## config.mk

```make
export PLATFORM = ihp-sg13g2
export DESIGN_NAME = bcd_updown_counter_flat
export DESIGN_NICKNAME = d
export VERILOG_FILES = /design/src/rtl/bcd_updown_counter_if.sv /design/src/rtl/bcd_updown_counter.sv /design/src/flat_wrapper.sv
export SDC_FILE = /design/constraint.sdc
export NUM_CORES = 1
export LEC_CHECK = 0
export ABC_AREA = 1
export BUFFER_PORTS_ARGS = -buffer_cell sg13g2_buf_2
export CAP_MARGIN = 25
export CORE_AREA = 18 18 81 84
export DETAILED_ROUTE_END_ITERATION = 12
export DIE_AREA = 0 0 99 102
export PLACE_DENSITY = 0.67
export REMOVE_ABC_BUFFERS = 1
export SYNTH_ARGS = -nofsm -noshare
export SYNTH_HDL_FRONTEND = slang
export SYNTH_SLANG_ARGS = --single-unit
```

## constraint.sdc

```tcl
create_clock -name clk -period 1 [get_ports clk]
set_input_delay 0.05 -clock clk [delete_from_list [all_inputs] [get_ports clk]]
set_output_delay 0.05 -clock clk [all_outputs]
set_load 0.02 [all_outputs]
```

## src/rtl/bcd_updown_counter_if.sv

```systemverilog
// Control, data and status signals of the BCD up/down counter.
// clk and MR_n stay plain ports on the counter itself.
interface bcd_updown_counter_if #(
    parameter int unsigned DIGITS = 2
);
    localparam int unsigned W = 4 * DIGITS;

    logic         SR_n;
    logic         PE_n;
    logic         CEP;
    logic         CET;
    logic         UP;
    logic [W-1:0] P;
    logic [W-1:0] Q;
    logic         TC;
    logic         ERR;

    modport master (
        output SR_n, PE_n, CEP, CET, UP, P,
        input  Q, TC, ERR
    );

    modport slave (
        input  SR_n, PE_n, CEP, CET, UP, P,
        output Q, TC, ERR
    );
endinterface

```

## src/rtl/bcd_updown_counter.sv

```systemverilog
// Cascadable multi-decade BCD up/down counter with sync clear, parallel load,
// terminal count and a sticky illegal-digit flag.
module bcd_updown_counter #(
    parameter int unsigned DIGITS = 2
) (
    input logic                clk,
    input logic                MR_n,
    bcd_updown_counter_if.slave bus
);
    localparam int unsigned W    = 4 * DIGITS;
    localparam logic [3:0]  NINE = 4'd9;
    localparam logic [3:0]  ZERO = 4'd0;

    logic [W-1:0] q_q;
    logic [W-1:0] q_d;
    logic         err_q;
    logic         err_d;

    logic [W-1:0] step_c;
    logic         carry_c;
    logic         any_bad_c;
    logic         all_nine_c;
    logic         all_zero_c;
    logic         step_en_c;
    logic         tc_c;

    // Ripple one carry (up) or borrow (down) through the decades; an illegal
    // digit that is reached snaps to 0/9 and stops the ripple.
    always_comb begin
        step_c     = q_q;
        carry_c    = 1'b1;
        any_bad_c  = 1'b0;
        all_nine_c = 1'b1;
        all_zero_c = 1'b1;
        for (int k = 0; k < int'(DIGITS); k++) begin
            if (q_q[4*k +: 4] > NINE) begin
                any_bad_c = 1'b1;
            end
            if (q_q[4*k +: 4] != NINE) begin
                all_nine_c = 1'b0;
            end
            if (q_q[4*k +: 4] != ZERO) begin
                all_zero_c = 1'b0;
            end
            if (carry_c) begin
                if (bus.UP) begin
                    if (q_q[4*k +: 4] > NINE) begin
                        step_c[4*k +: 4] = ZERO;
                        carry_c          = 1'b0;
                    end else if (q_q[4*k +: 4] == NINE) begin
                        step_c[4*k +: 4] = ZERO;
                        carry_c          = 1'b1;
                    end else begin
                        step_c[4*k +: 4] = 4'(q_q[4*k +: 4] + 4'd1);
                        carry_c          = 1'b0;
                    end
                end else begin
                    if (q_q[4*k +: 4] > NINE) begin
                        step_c[4*k +: 4] = NINE;
                        carry_c          = 1'b0;
                    end else if (q_q[4*k +: 4] == ZERO) begin
                        step_c[4*k +: 4] = NINE;
                        carry_c          = 1'b1;
                    end else begin
                        step_c[4*k +: 4] = 4'(q_q[4*k +: 4] - 4'd1);
                        carry_c          = 1'b0;
                    end
                end
            end
        end
    end

    assign step_en_c = bus.CEP & bus.CET;

    // Clear beats load beats count beats hold
    always_comb begin
        q_d   = q_q;
        err_d = err_q;
        if (!bus.SR_n) begin
            q_d   = '0;
            err_d = 1'b0;
        end else if (!bus.PE_n) begin
            q_d = bus.P;
        end else if (step_en_c) begin
            q_d   = step_c;
            err_d = err_q | any_bad_c;
        end
    end

    always_ff @(posedge clk or negedge MR_n) begin
        if (!MR_n) begin
            q_q   <= '0;
            err_q <= 1'b0;
        end else begin
            q_q   <= q_d;
            err_q <= err_d;
        end
    end

    // TC is combinational so a cascade sees the ripple enable in the same cycle
    assign tc_c = bus.CET & (bus.UP ? all_nine_c : all_zero_c);

    assign bus.Q   = q_q;
    assign bus.ERR = err_q;
    assign bus.TC  = tc_c;
endmodule

```

## src/flat_wrapper.sv

```systemverilog
// flat-port wrapper written by rule: the top's interface ports become plain ports
module bcd_updown_counter_flat 
#(
    parameter int unsigned DIGITS = 2
)
  (clk, MR_n, bus_SR_n, bus_PE_n, bus_CEP, bus_CET, bus_UP, bus_P, bus_Q, bus_TC, bus_ERR);
  bcd_updown_counter_if #(.DIGITS(DIGITS)) bus_i ();
  input logic clk;
  input logic MR_n;
  input wire logic [$bits(bus_i.SR_n)-1:0] bus_SR_n;
  input wire logic [$bits(bus_i.PE_n)-1:0] bus_PE_n;
  input wire logic [$bits(bus_i.CEP)-1:0] bus_CEP;
  input wire logic [$bits(bus_i.CET)-1:0] bus_CET;
  input wire logic [$bits(bus_i.UP)-1:0] bus_UP;
  input wire logic [$bits(bus_i.P)-1:0] bus_P;
  output wire logic [$bits(bus_i.Q)-1:0] bus_Q;
  output wire logic [$bits(bus_i.TC)-1:0] bus_TC;
  output wire logic [$bits(bus_i.ERR)-1:0] bus_ERR;
  assign bus_i.SR_n = bus_SR_n;
  assign bus_i.PE_n = bus_PE_n;
  assign bus_i.CEP = bus_CEP;
  assign bus_i.CET = bus_CET;
  assign bus_i.UP = bus_UP;
  assign bus_i.P = bus_P;
  assign bus_Q = bus_i.Q;
  assign bus_TC = bus_i.TC;
  assign bus_ERR = bus_i.ERR;
  bcd_updown_counter #(.DIGITS(DIGITS)) u_core (.clk(clk), .MR_n(MR_n), .bus(bus_i));
endmodule
```

==> reports/qor.txt, run 1 <==
STATUS
----------------------------------------------------------------------------------------------------
Outcome                                                                                 finished, final reports clean

GLOBAL ROUTING
----------------------------------------------------------------------------------------------------
Pin count of the biggest net entering global routing                                               9
Number of antenna violations at the first check in global routing                                  0
Wire length of the first global-routing pass                                                 5241 um
Grt ovf                                                                                            0
Vias in the first global route                                                                   886
Gr usage total                                                                                4.652%

TIMING
----------------------------------------------------------------------------------------------------
Count of endpoints failing hold in the final timing report                                         0
Setup Skew                                                                               0.002682 ns
Setup repair after global routing missed its margin                                              yes
Post-route clock period utilization                                                           93.50%
Final setup violation count                                                                        0
Relative max-transition margin                                                                93.02%
Hold slack                                                                                0.09692 ns
Maximum frequency from static timing analysis                                              1.070 GHz
Number of max-fanout violations in the final report                                                0
Pin slew with the least headroom to its limit                                              0.1751 ns
Minimum clock period                                                                       0.9350 ns
Total count of max-transition violations in the final report                                       0

FINISH
----------------------------------------------------------------------------------------------------
Post-route cell area                                                                        1780 um2
Non-filler instance count after layout                                                           169
Count of nets after finishing                                                                    185
ANT cells                                                                                          0
Fraction of layout cells with a size suffix above 1                                           27.81%
Synthesis-to-layout area growth                                                               28.07%
Number of fill cells in the layout                                                               267

DRT
----------------------------------------------------------------------------------------------------
First-pass iteration count of the detailed router                                                  4
Number of vias in the routed layout                                                              945
Average routed wire per standard cell                                                       19.91 um
Routed vias/inst                                                                               5.592
DRT Metal2 WL                                                                                1980 um
Total length of routed wires                                                                 3365 um
Number of design-rule violations left by the first detailed-router iteration                      49
Highest Signal Layer                                                                          Metal4
Metal4 Wirelength                                                                             134 um
Number of nets still failing antenna checks after routing                                          0
DRC violations left                                                                                0
DR WL Metal3                                                                                 1250 um

CRITICAL PATH
----------------------------------------------------------------------------------------------------
Arrival time at the worst endpoint                                                           0.89 ns
Critical path type                                                                        reg -> out
Maximum net fanout on the critical path                                                            8
Worst endpoint required time                                                                 0.95 ns
Sort of element at the start of the critical path                                           register
Critical Path Sink Type                                                                   output pin

CLOCK TREE
----------------------------------------------------------------------------------------------------
Num CTS Buffers                                                                                    3
Number of levels in the clock H-tree                                                               1
Cts hold-fix bufs                                                                                  0
TritonCTS clock tree                                                                            done
Buffers from clock root to sink, at most                                                           2
Clock Root Buffer                                                                       sg13g2_buf_2
Clock-pin slew reported for the worst setup and hold paths after clock tree synthesis        0.06 ns
Total number of clock tree sinks                                                                   9
Worst skew pair latency                                                                      0.15 ns

POWER AND IR DROP
----------------------------------------------------------------------------------------------------
Leakage Power                                                                               144.6 nW
Power per cell area                                                                     617.1 nW/um2
Peak supply drop                                                                             4001 uV

SYNTHESIS
----------------------------------------------------------------------------------------------------
Count of unique library cells instantiated by Yosys                                               18
Cell taking the most area after synthesis                                               sg13g2_dfrbpq_1
Cell with the most instances after synthesis                                            sg13g2_nand2_1
Most instantiated flip-flop cell in the synthesis netlist                               sg13g2_dfrbpq_1
Synth area leaders                                                                      sg13g2_dfrbpq_1, sg13g2_nand2_1, sg13g2_nor2_1
Mean area per synthesized cell                                                             11.03 um2
Most instantiated cells after synthesis                                                 sg13g2_nand2_1, sg13g2_nor2_1, sg13g2_a21oi_1
Share of synthesized area occupied by flip-flops and latches                                  31.72%
Flip-flop and latch count after synthesis                                                          9
Warnings from Yosys                                                                                1
Post-synthesis instance total                                                                    126
Cell area after synthesis                                                                   1390 um2
Proportion of netlist area held by the largest area contributor                               31.72%

FLOORPLAN
----------------------------------------------------------------------------------------------------
Initial core utilization                                                                      34.66%
Full die area                                                                             10,100 um2
Core Box Area                                                                               4010 um2
Num rows                                                                                          17
Taps Inserted                                                                                      0
Number of placed I/O pins                                                                         25
Die height                                                                                    102 um
Floorplan die width                                                                            99 um

RUN
----------------------------------------------------------------------------------------------------
Number of maximum-capacitance violations                                                           0

HOLD PATH
----------------------------------------------------------------------------------------------------
Worst min-delay path class                                                               in -> async

PLACED DESIGN
----------------------------------------------------------------------------------------------------
RePlAce Congestion                                                                            0.4985
Placement Cell Area                                                                         1651 um2
Total instance count after detailed placement                                                    156
IO Port Bufs                                                                                      24
Dpl hpwl                                                                                     2734 um

-- logic make-up (layout without fill, tap and decap cells) --
logic type                count (synthesis)  in the layout  share of synthesized area [%]
and+or+nand+nor                          77             77                          44.78
AOI/OAI and AO/OA                        23             23                          15.53
buffers and inverters                    16             59                          6.919
DFF                                       9              9                          31.72
xor gates and xnor gates                  1              1                          1.044
-- layer usage --
layer | up-vias | track usage, %
Metal2 | 412 | 12.74
Metal1 | 503 | -
Metal4 | 0 | 0
Metal3 | 30 | 6.503
Metal5 | - | 0
-- registers in the layout (all words and copies together) (netlist names) --
register and cells:
u_core.bus.ERR 1, u_core.bus.Q 8
-- placed cells by master, fill, tap and decap left out --
master and count:
sg13g2_nand2b_1 1, sg13g2_nor3_2 1, sg13g2_nor2_2 3, sg13g2_o21ai_1 5
sg13g2_nor2_1 23, sg13g2_inv_1 10, sg13g2_buf_2 27, sg13g2_dfrbpq_2 5
sg13g2_dfrbpq_1 4, sg13g2_nand4_1 2, sg13g2_inv_2 5, sg13g2_a21oi_1 15
sg13g2_inv_4 2, sg13g2_a21o_1 1, sg13g2_buf_1 15, sg13g2_nand3_1 11
sg13g2_xnor2_1 1, sg13g2_nor2b_1 5, sg13g2_nand2_2 3, sg13g2_nand2_1 27
sg13g2_a22oi_1 2, sg13g2_nor2b_2 1
-- area by class of cell --
type	count	area (um2)	share of cell area, %
inverter	16	107.1	6.014
clock inverter	1	5.443	0.3058
multi-input combinational	101	863.7	48.52
clock buffer	3	27.22	1.529
sequential	9	450.0	25.28
timing repair buffer	39	326.6	18.35
-- stage by stage --
step	setup TNS [ns]	worst slack, ns	power, W	utilization [%]
3_3_place_gp	0	0.08403	0.0009154	41.18
3_5_place_dp	0	0.05917	0.0009247	41.18
6_report	0	0.06499	0.001098	44.39
2_1_floorplan	0	0.1125	0.0007966	-
4_1_cts	0	0.01246	0.001072	42.67
5_1_grt	-0.03554	-0.01943	0.001168	44.39
-- worst max-delay path: stages (launching register included) --
cell,delay [ns]
sg13g2_dfrbpq_1,0.20
sg13g2_inv_2,0.08
sg13g2_nand4_1,0.12
sg13g2_inv_1,0.07
sg13g2_a21oi_1,0.07
sg13g2_nor2b_1,0.07
sg13g2_buf_2,0.11
-- path summary, 6_finish.rpt --
kind | from | end | slack, ns | cells after the start
max in group asynchronous | MR_n | u_core.bus.Q[2] | 0.70 | 2
min in group clk | bus_SR_n | u_core.bus.ERR | 0.10 | 2
worst min register to register | u_core.bus.ERR | u_core.bus.ERR | 0.32 | 1
worst min-delay path | MR_n | u_core.bus.Q[4] | 0.1 | 1
worst max-delay path | u_core.bus.Q[6] | bus_TC | 0.06 | 6
worst max register to register | u_core.bus.Q[2] | u_core.bus.Q[1] | 0.09 | 8
-- power breakdown --
part           internal [W]  switching, W
Combinational      0.000148      0.000228
Clock             0.0000626     0.0000761
Sequential         0.000551     0.0000334
-- timing repair --
| item | in CTS | in global routing |
|---|---|---|
| setup endpoints to repair | 1 | 8 |
| setup buffers | 3 | 6 |
| resized for setup | 2 | 9 |
| pin swaps | 3 | 5 |
Power figures use the tool's default switching activity.
==> run 2, diff against run 1 <==
- ABC_AREA: 1 -> default
- CORE_AREA: 18 18 81 84 -> default
- CORE_MARGIN: default -> 18
- CORE_UTILIZATION: default -> 40
- DIE_AREA: 0 0 99 102 -> default
- MAX_ROUTING_LAYER: default -> Metal4
- PLACE_DENSITY: 0.67 -> 0.72
==> reports/qor.txt, run 2 <==
TIMING
----------------------------------------------------------------------------------------------------
Final setup violation count                                                                        0   unchanged
Minimum clock period                                                                       0.9415 ns   was 0.9350 ns
Relative max-transition margin                                                                90.98%   was 93.02%
Number of max-fanout violations in the final report                                                0   unchanged
Total count of max-transition violations in the final report                                       0   unchanged
Setup repair after global routing missed its margin                                               no   was yes
Pin slew with the least headroom to its limit                                              0.2263 ns   was 0.1751 ns
Setup Skew                                                                               0.002572 ns   was 0.002682 ns
Least setup slack across all paths after layout                                           0.05850 ns   was 0.06499 ns
Post-route clock period utilization                                                           94.15%   was 93.50%
Maximum frequency from static timing analysis                                              1.062 GHz   was 1.070 GHz
Count of endpoints failing hold in the final timing report                                         0   unchanged

SYNTHESIS
----------------------------------------------------------------------------------------------------
Count of unique library cells instantiated by Yosys                                               32   was 18
Cell taking the most area after synthesis                                               sg13g2_dfrbpq_1   unchanged
Most instantiated cells after synthesis                                                 sg13g2_o21ai_1, sg13g2_a21oi_1, sg13g2_dfrbpq_1, sg13g2_nand2_1, sg13g2_nand2b_1   was sg13g2_nand2_1, sg13g2_nor2_1, sg13g2_a21oi_1
Cell with the most instances after synthesis                                            sg13g2_o21ai_1   was sg13g2_nand2_1
Xor and xnor area share after synthesis                                                       2.749%   was 1.044%
Compound-gate portion of the synthesized area                                                 24.62%   was 15.53%
Proportion of netlist area held by the largest area contributor                               27.84%   was 31.72%
Most instantiated flip-flop cell in the synthesis netlist                               sg13g2_dfrbpq_1   unchanged
Mean area per synthesized cell                                                             13.31 um2   was 11.03 um2
Share of cell area taken by muxes after synthesis                                             1.146%   was 0%
Flip-flop and latch count after synthesis                                                          9   unchanged
Main combinational cell family by area after synthesis                                  simple AND/OR/NAND/NOR gates   unchanged
Synth area leaders                                                                      sg13g2_dfrbpq_1, sg13g2_o21ai_1, sg13g2_a21oi_1   was sg13g2_dfrbpq_1, sg13g2_nand2_1, sg13g2_nor2_1
Cell area after synthesis                                                                   1584 um2   was 1390 um2
Share of synthesized area occupied by flip-flops and latches                                  27.84%   was 31.72%
Warnings from Yosys                                                                                1   unchanged
Post-synthesis instance total                                                                    119   was 126
Simple logic cell fraction of the synthesized area                                            30.36%   was 44.78%

CRITICAL PATH
----------------------------------------------------------------------------------------------------
Worst endpoint required time                                                                 0.95 ns   about the same
Minimum setup slack among reg-to-reg paths                                                   0.08 ns   was 0.09 ns
Maximum net fanout on the critical path                                                            8   unchanged
Sort of element at the start of the critical path                                           register   unchanged
Highest-delay cell along the critical path                                              sg13g2_dfrbpq_1   unchanged
Critical Path Sink Type                                                                   output pin   unchanged
Arrival time at the worst endpoint                                                           0.89 ns   about the same
Delay contributed by the slowest stage of the critical path                                  0.28 ns   was 0.20 ns
Category of cells accounting for the largest share of critical-path delay                 flip-flops   was buffers and inverters
Worst path bufs/invs                                                                               2   was 3
Critical path cell sequence                                                             buf_1, nand4_1, a21oi_1, buf_2   was inv_2, nand4_1, inv_1, a21oi_1, nor2b_1, buf_2
Critical path type                                                                        reg -> out   unchanged

RUN
----------------------------------------------------------------------------------------------------
Number of maximum-capacitance violations                                                           0   unchanged

POWER AND IR DROP
----------------------------------------------------------------------------------------------------
Leakage Power                                                                               123.8 nW   was 144.6 nW
Portion of total power attributed to combinational logic                                       30.2%   was 34.2%
Power per cell area                                                                     524.5 nW/um2   was 617.1 nW/um2
Switching Fraction                                                                            26.50%   was 30.69%
Clock share of power                                                                           13.6%   was 12.6%
Total chip power                                                                          0.001001 W   was 0.001098 W
Net Sw Power                                                                             0.0002653 W   was 0.0003371 W
Internal power                                                                           0.0007358 W   was 0.0007611 W
Power share of the sequential group                                                            56.2%   was 53.2%
Peak supply drop                                                                             6906 uV   was 4001 uV

GLOBAL ROUTING
----------------------------------------------------------------------------------------------------
Grt ovf                                                                                            0   unchanged
Wire length of the first global-routing pass                                                 5911 um   was 5241 um
Pin count of the biggest net entering global routing                                               9   unchanged
Number of antenna violations at the first check in global routing                                  0   unchanged
Vias in the first global route                                                                 1,007   was 886
Gr usage total                                                                                7.613%   was 4.652%

CLOCK TREE
----------------------------------------------------------------------------------------------------
Worst skew pair latency                                                                      0.15 ns   about the same
Cts hold-fix bufs                                                                                  0   unchanged
TritonCTS clock tree                                                                            done   unchanged
Clock-pin slew reported for the worst setup and hold paths after clock tree synthesis        0.05 ns   was 0.06 ns
Buffers from clock root to sink, at most                                                           2   unchanged
Num CTS Buffers                                                                                    3   unchanged
Total number of clock tree sinks                                                                   9   unchanged
Number of levels in the clock H-tree                                                               1   unchanged
Clock Root Buffer                                                                       sg13g2_buf_2   unchanged

DRT
----------------------------------------------------------------------------------------------------
Routed vias/inst                                                                               5.950   was 5.592
Total length of routed wires                                                                 3505 um   was 3365 um
DRC violations left                                                                                0   unchanged
Number of vias in the routed layout                                                              946   was 945
Number of design-rule violations left by the first detailed-router iteration                      68   was 49
First-pass iteration count of the detailed router                                                  4   unchanged
Average routed wire per standard cell                                                       22.04 um   was 19.91 um
Number of nets still failing antenna checks after routing                                          0   unchanged

FINISH
----------------------------------------------------------------------------------------------------
Non-filler instance count after layout                                                           159   was 169
Count of nets after finishing                                                                    175   was 185
Most common cell after layout, fill and taps aside                                      sg13g2_buf_2
Commonest non-fill, non-tap cells in the layout                                         sg13g2_buf_2, sg13g2_buf_1, sg13g2_o21ai_1   was sg13g2_nand2_1, sg13g2_buf_2, sg13g2_nor2_1
Synthesis-to-layout area growth                                                               20.50%   was 28.07%
ANT cells                                                                                          0   unchanged
Largest register FFs                                                                               8   unchanged
Fraction of layout cells with a size suffix above 1                                           30.19%   was 27.81%

FLOORPLAN
----------------------------------------------------------------------------------------------------
Number of placed I/O pins                                                                         25   unchanged
Taps Inserted                                                                                      0   unchanged
Initial core utilization                                                                      41.97%   was 34.66%
Num rows                                                                                          16   was 17
Full die area                                                                               9786 um2   was 10,100 um2
Floorplan die width                                                                         98.93 um   was 99 um
Die height                                                                                  98.93 um   was 102 um
Core Box Area                                                                               3774 um2   was 4010 um2

PLACED DESIGN
----------------------------------------------------------------------------------------------------
RePlAce Congestion                                                                            0.6577   was 0.4985
Setup Slack @ Placement                                                                   0.05562 ns   was 0.05917 ns
IO Port Bufs                                                                                      24   unchanged
Total instance count after detailed placement                                                    153   was 156
Dpl hpwl                                                                                     2874 um   was 2734 um

HOLD PATH
----------------------------------------------------------------------------------------------------
Worst min-delay path class                                                               in -> async   unchanged

STATUS
----------------------------------------------------------------------------------------------------
Outcome                                                                                 finished, final reports clean   unchanged

run 2: cell types whose count changed after synthesis, sizes merged, moves of 3 or more:
cell    delta
nand2     -20
nor2      -20
buf       +13
inv       -12
o21ai     +10
nand2b     +7
nand3      -5
nor3       +4
a22oi      +3
nor4       +3
run 2: cell type report:
class / instances / area [um2]
Clock inverter: 1 / 5.443
Inverter: 4 / 21.77
Fill cell: 244 / 1865
Multi-Input combinational cell: 93 / 948.9
Clock buffer: 3 / 27.22
Sequential cell: 9 / 451.8
Timing Repair Buffer: 49 / 453.6
run 2: worst register-to-register path, delay by kind of cell, from the launching register on:
kind	cells	stage delay, ns
AOI/OAI and AO/OA	2	0.27
and+or+nand+nor	2	0.23
DFF	1	0.22
buffers and inverters	1	0.10
run 2: final timing paths:
check / startpoint / endpoint / depth (start not counted)
setup reg to reg: u_core.bus.Q[0] / u_core.bus.Q[2] / 5
min in group clk: bus_P[2] / u_core.bus.Q[2] / 3
hold reg to reg: u_core.bus.Q[1] / u_core.bus.Q[1] / 2
hold / removal: MR_n / u_core.bus.Q[2] / 1
setup / recovery: u_core.bus.Q[4] / bus_TC / 4
max in group asynchronous: MR_n / u_core.bus.ERR / 2
run 2: per-layer routing:
metal   vias to the layer above  share of wire (%)  wire, um  GRT usage, %
Metal1                      504                  -         -             -
Metal3                       14                 46      1595         8.777
Metal2                      428                 53      1854         13.66
Metal4                        0                1.6        55             0
Metal5                        -                  0         0             -
run 2: logic make-up after synthesis:
kind of cell              Yosys count
xor gates and xnor gates            3
DFF                                 9
and+or+nand+nor                    50
buffers and inverters              17
muxes                               1
AOI/OAI and AO/OA                  39
run 2: stage by stage:
stage               utilization (%)  cell area, um2  hold WS [ns]   TNS, ns
floorplan                         -            1395        0.1208  -0.08932
global placement              48.13            1816        0.2167         0
detailed placement            48.13            1816        0.2232         0
CTS                           48.99            1849       0.05921         0
global route                  50.58            1909       0.04584         0
finish                        50.58            1909       0.06181         0
run 2: timing repair:
item | CTS | global route
hold endpoints to repair | 0 | 0
setup buffers | 0 | 2
gates resized for setup | 0 | 11
endpoints found under the setup margin | 0 | 9
run 2: power groups by stage:
| stage | registers (W) | clock network, W | logic [W] |
|---|---|---|---|
| 2_1_floorplan | 0.000588 | 0 | 0.000118 |
| 3_3_place_gp | 0.000560 | 0 | 0.000279 |
| 3_5_place_dp | 0.000562 | 0 | 0.000287 |
| 4_1_cts | 0.000554 | 0.000142 | 0.000288 |
| 5_1_grt | 0.000567 | 0.000158 | 0.000337 |
| 6_report | 0.000563 | 0.000136 | 0.000302 |
==> run 3, diff against run 2 <==
- ABC_AREA: default -> 1
- CORE_AREA: default -> 18 18 81 84
- CORE_MARGIN: 18 -> default
- CORE_UTILIZATION: 40 -> default
- DIE_AREA: default -> 0 0 99 102
- PLACE_DENSITY: 0.72 -> 0.67
==> reports/qor.txt, run 3 (same netlist as run 1, synthesis figures left out) <==
STATUS
----------------------------------------------------------------------------------------------------
Outcome                                                                                 finished, final reports clean   unchanged

FLOORPLAN
----------------------------------------------------------------------------------------------------
Initial core utilization                                                                      34.66%   was 41.97%
Core Box Area                                                                               4010 um2   was 3774 um2
Taps Inserted                                                                                      0   unchanged
Die height                                                                                    102 um   was 98.93 um
Floorplan die width                                                                            99 um   was 98.93 um
Num rows                                                                                          17   was 16
Full die area                                                                             10,100 um2   was 9786 um2
Number of placed I/O pins                                                                         25   unchanged

TIMING
----------------------------------------------------------------------------------------------------
Relative max-transition margin                                                                92.89%   was 90.98%
Least setup slack across all paths after layout                                           0.06643 ns   was 0.05850 ns
Final setup violation count                                                                        0   unchanged
Maximum frequency from static timing analysis                                              1.071 GHz   was 1.062 GHz
Minimum clock period                                                                       0.9336 ns   was 0.9415 ns
Sum of negative setup slack                                                                     0 ns   unchanged
Number of max-fanout violations in the final report                                                0   unchanged
Pin slew with the least headroom to its limit                                              0.1784 ns   was 0.2263 ns
Count of endpoints failing hold in the final timing report                                         0   unchanged
Total count of max-transition violations in the final report                                       0   unchanged
Setup Skew                                                                               0.002597 ns   was 0.002572 ns
Setup repair after global routing missed its margin                                              yes   was no
Post-route clock period utilization                                                           93.36%   was 94.15%
Hold slack                                                                                0.09781 ns   was 0.06181 ns

GLOBAL ROUTING
----------------------------------------------------------------------------------------------------
Wire length of the first global-routing pass                                                 5270 um   was 5911 um
GR peak layer                                                                                 Metal2   unchanged
Gr usage total                                                                                6.479%   was 7.613%
Grt ovf                                                                                            0   unchanged
Metal3 Track Usage GR                                                                         6.466%   was 8.777%
Vias in the first global route                                                                   892   was 1,007
GR Metal4 Demand/Resource                                                                         0%   unchanged
Fraction of Metal2 tracks used by global routing                                              12.98%   was 13.66%
Number of antenna violations at the first check in global routing                                  0   unchanged
Pin count of the biggest net entering global routing                                               9   unchanged

POWER AND IR DROP
----------------------------------------------------------------------------------------------------
Power share of the sequential group                                                            53.1%   was 56.2%
Total chip power                                                                          0.001100 W   was 0.001001 W
Switching Fraction                                                                            30.77%   was 26.50%
Leakage Power                                                                               144.6 nW   was 123.8 nW
Net Sw Power                                                                             0.0003384 W   was 0.0002653 W
Internal power                                                                           0.0007611 W   was 0.0007358 W
Power per cell area                                                                     617.8 nW/um2   was 524.5 nW/um2
Clock share of power                                                                           12.6%   was 13.6%
Peak supply drop                                                                             3632 uV   was 6906 uV
Portion of total power attributed to combinational logic                                       34.3%   was 30.2%

CRITICAL PATH
----------------------------------------------------------------------------------------------------
Critical path type                                                                        reg -> out   unchanged
Worst endpoint required time                                                                 0.95 ns   about the same
Delay contributed by the slowest stage of the critical path                                  0.20 ns   was 0.28 ns
Highest-delay cell along the critical path                                              sg13g2_dfrbpq_1   unchanged
Cell count of the worst reg-to-reg path                                                            7   was 5
Sort of element at the start of the critical path                                           register   unchanged
Arrival time at the worst endpoint                                                           0.88 ns   was 0.89 ns
Critical path cell sequence                                                             inv_2, nand4_1, inv_1, a21oi_1, nor2b_1, buf_2   was buf_1, nand4_1, a21oi_1, buf_2
Critical Path Sink Type                                                                   output pin   unchanged
Maximum net fanout on the critical path                                                            8   unchanged

PLACED DESIGN
----------------------------------------------------------------------------------------------------
Total instance count after detailed placement                                                    156   was 153
Dpl hpwl                                                                                     2734 um   was 2874 um
IO Port Bufs                                                                                      24   unchanged
Setup Slack @ Placement                                                                   0.05917 ns   was 0.05562 ns
RePlAce Congestion                                                                            0.6246   was 0.6577

CLOCK TREE
----------------------------------------------------------------------------------------------------
Worst skew pair latency                                                                      0.15 ns   about the same
Clock Root Buffer                                                                       sg13g2_buf_2   unchanged
Total number of clock tree sinks                                                                   9   unchanged
Cts hold-fix bufs                                                                                  0   unchanged
TritonCTS clock tree                                                                            done   unchanged
Num CTS Buffers                                                                                    3   unchanged
Clock-pin slew reported for the worst setup and hold paths after clock tree synthesis        0.06 ns   was 0.05 ns
Buffers from clock root to sink, at most                                                           2   unchanged
Number of levels in the clock H-tree                                                               1   unchanged

FINISH
----------------------------------------------------------------------------------------------------
Fraction of layout cells with a size suffix above 1                                           27.81%   was 30.19%
ANT cells                                                                                          0   unchanged
Non-filler instance count after layout                                                           169   was 159
Synthesis-to-layout area growth                                                               28.07%   was 20.50%
Count of nets after finishing                                                                    185   was 175
Largest register FFs                                                                               8   unchanged
Commonest non-fill, non-tap cells in the layout                                         sg13g2_nand2_1, sg13g2_buf_2, sg13g2_nor2_1   was sg13g2_buf_2, sg13g2_buf_1, sg13g2_o21ai_1

DRT
----------------------------------------------------------------------------------------------------
Number of nets still failing antenna checks after routing                                          0   unchanged
DRC violations left                                                                                0   unchanged
Average routed wire per standard cell                                                       20.18 um   was 22.04 um
Number of design-rule violations left by the first detailed-router iteration                      64   was 68
Total length of routed wires                                                                 3411 um   was 3505 um
Routed vias/inst                                                                               5.544   was 5.950
First-pass iteration count of the detailed router                                                  4   unchanged
Number of vias in the routed layout                                                              937   was 946

RUN
----------------------------------------------------------------------------------------------------
Number of maximum-capacitance violations                                                           0   unchanged

HOLD PATH
----------------------------------------------------------------------------------------------------
Worst min-delay path class                                                               in -> async   unchanged

-- run 3: power groups by stage --
stage               sequential (W)  clock, W  combinational, W
floorplan                 0.000612         0          0.000185
global route              0.000587  0.000162          0.000423
global placement          0.000580         0          0.000336
CTS                       0.000577  0.000142          0.000354
finish                    0.000584  0.000138          0.000377
detailed placement        0.000581         0          0.000344
-- run 3: layout make-up --
cell class	count	area [um2]
clock buffer	3	27.22
inverter	16	107.1
fill	268	2230
sequential	9	450.0
timing repair buffer	39	326.6
multi-input combinational	101	863.7
clock inverter	1	5.443
-- run 3: what timing repair did --
| action | 4_1_cts | 5_1_grt |
|---|---|---|
| setup endpoints to repair | 1 | 8 |
| setup buffers | 3 | 6 |
| pin swaps | 3 | 5 |
| gates resized for setup | 2 | 9 |
-- run 3: final timing paths --
check / endpoint / slack [ns] / from
worst max-delay path: bus_TC / 0.07 / u_core.bus.Q[6]
worst min-delay path: u_core.bus.Q[4] / 0.1 / MR_n
worst max register to register: u_core.bus.Q[3] / 0.08 / u_core.bus.Q[0]
worst min register to register: u_core.bus.ERR / 0.33 / u_core.bus.ERR
max in group asynchronous: u_core.bus.Q[2] / 0.69 / MR_n
min in group clk: u_core.bus.ERR / 0.10 / bus_SR_n
-- run 3: worst max-delay path, delay by kind of cell (launching register included) --
family | cells | cell delay, ns
AOI/OAI and AO/OA | 1 | 0.07
DFF | 1 | 0.20
and+or+nand+nor | 2 | 0.19
buffers and inverters | 3 | 0.26
-- run 3: per-stage QoR --
step                      utilization [%]  cell area, um2
after CTS                           42.67            1711
after floorplan                         -            1390
after detailed placement            41.18            1651
final                               44.39            1780
after global routing                44.39            1780
after global placement              41.18            1651
-- run 3: routing by layer --
metal	vias up	routed length, um
Metal1	500	-
Metal2	405	2037
Metal3	32	1264
Metal4	0	109
Metal5	-	0
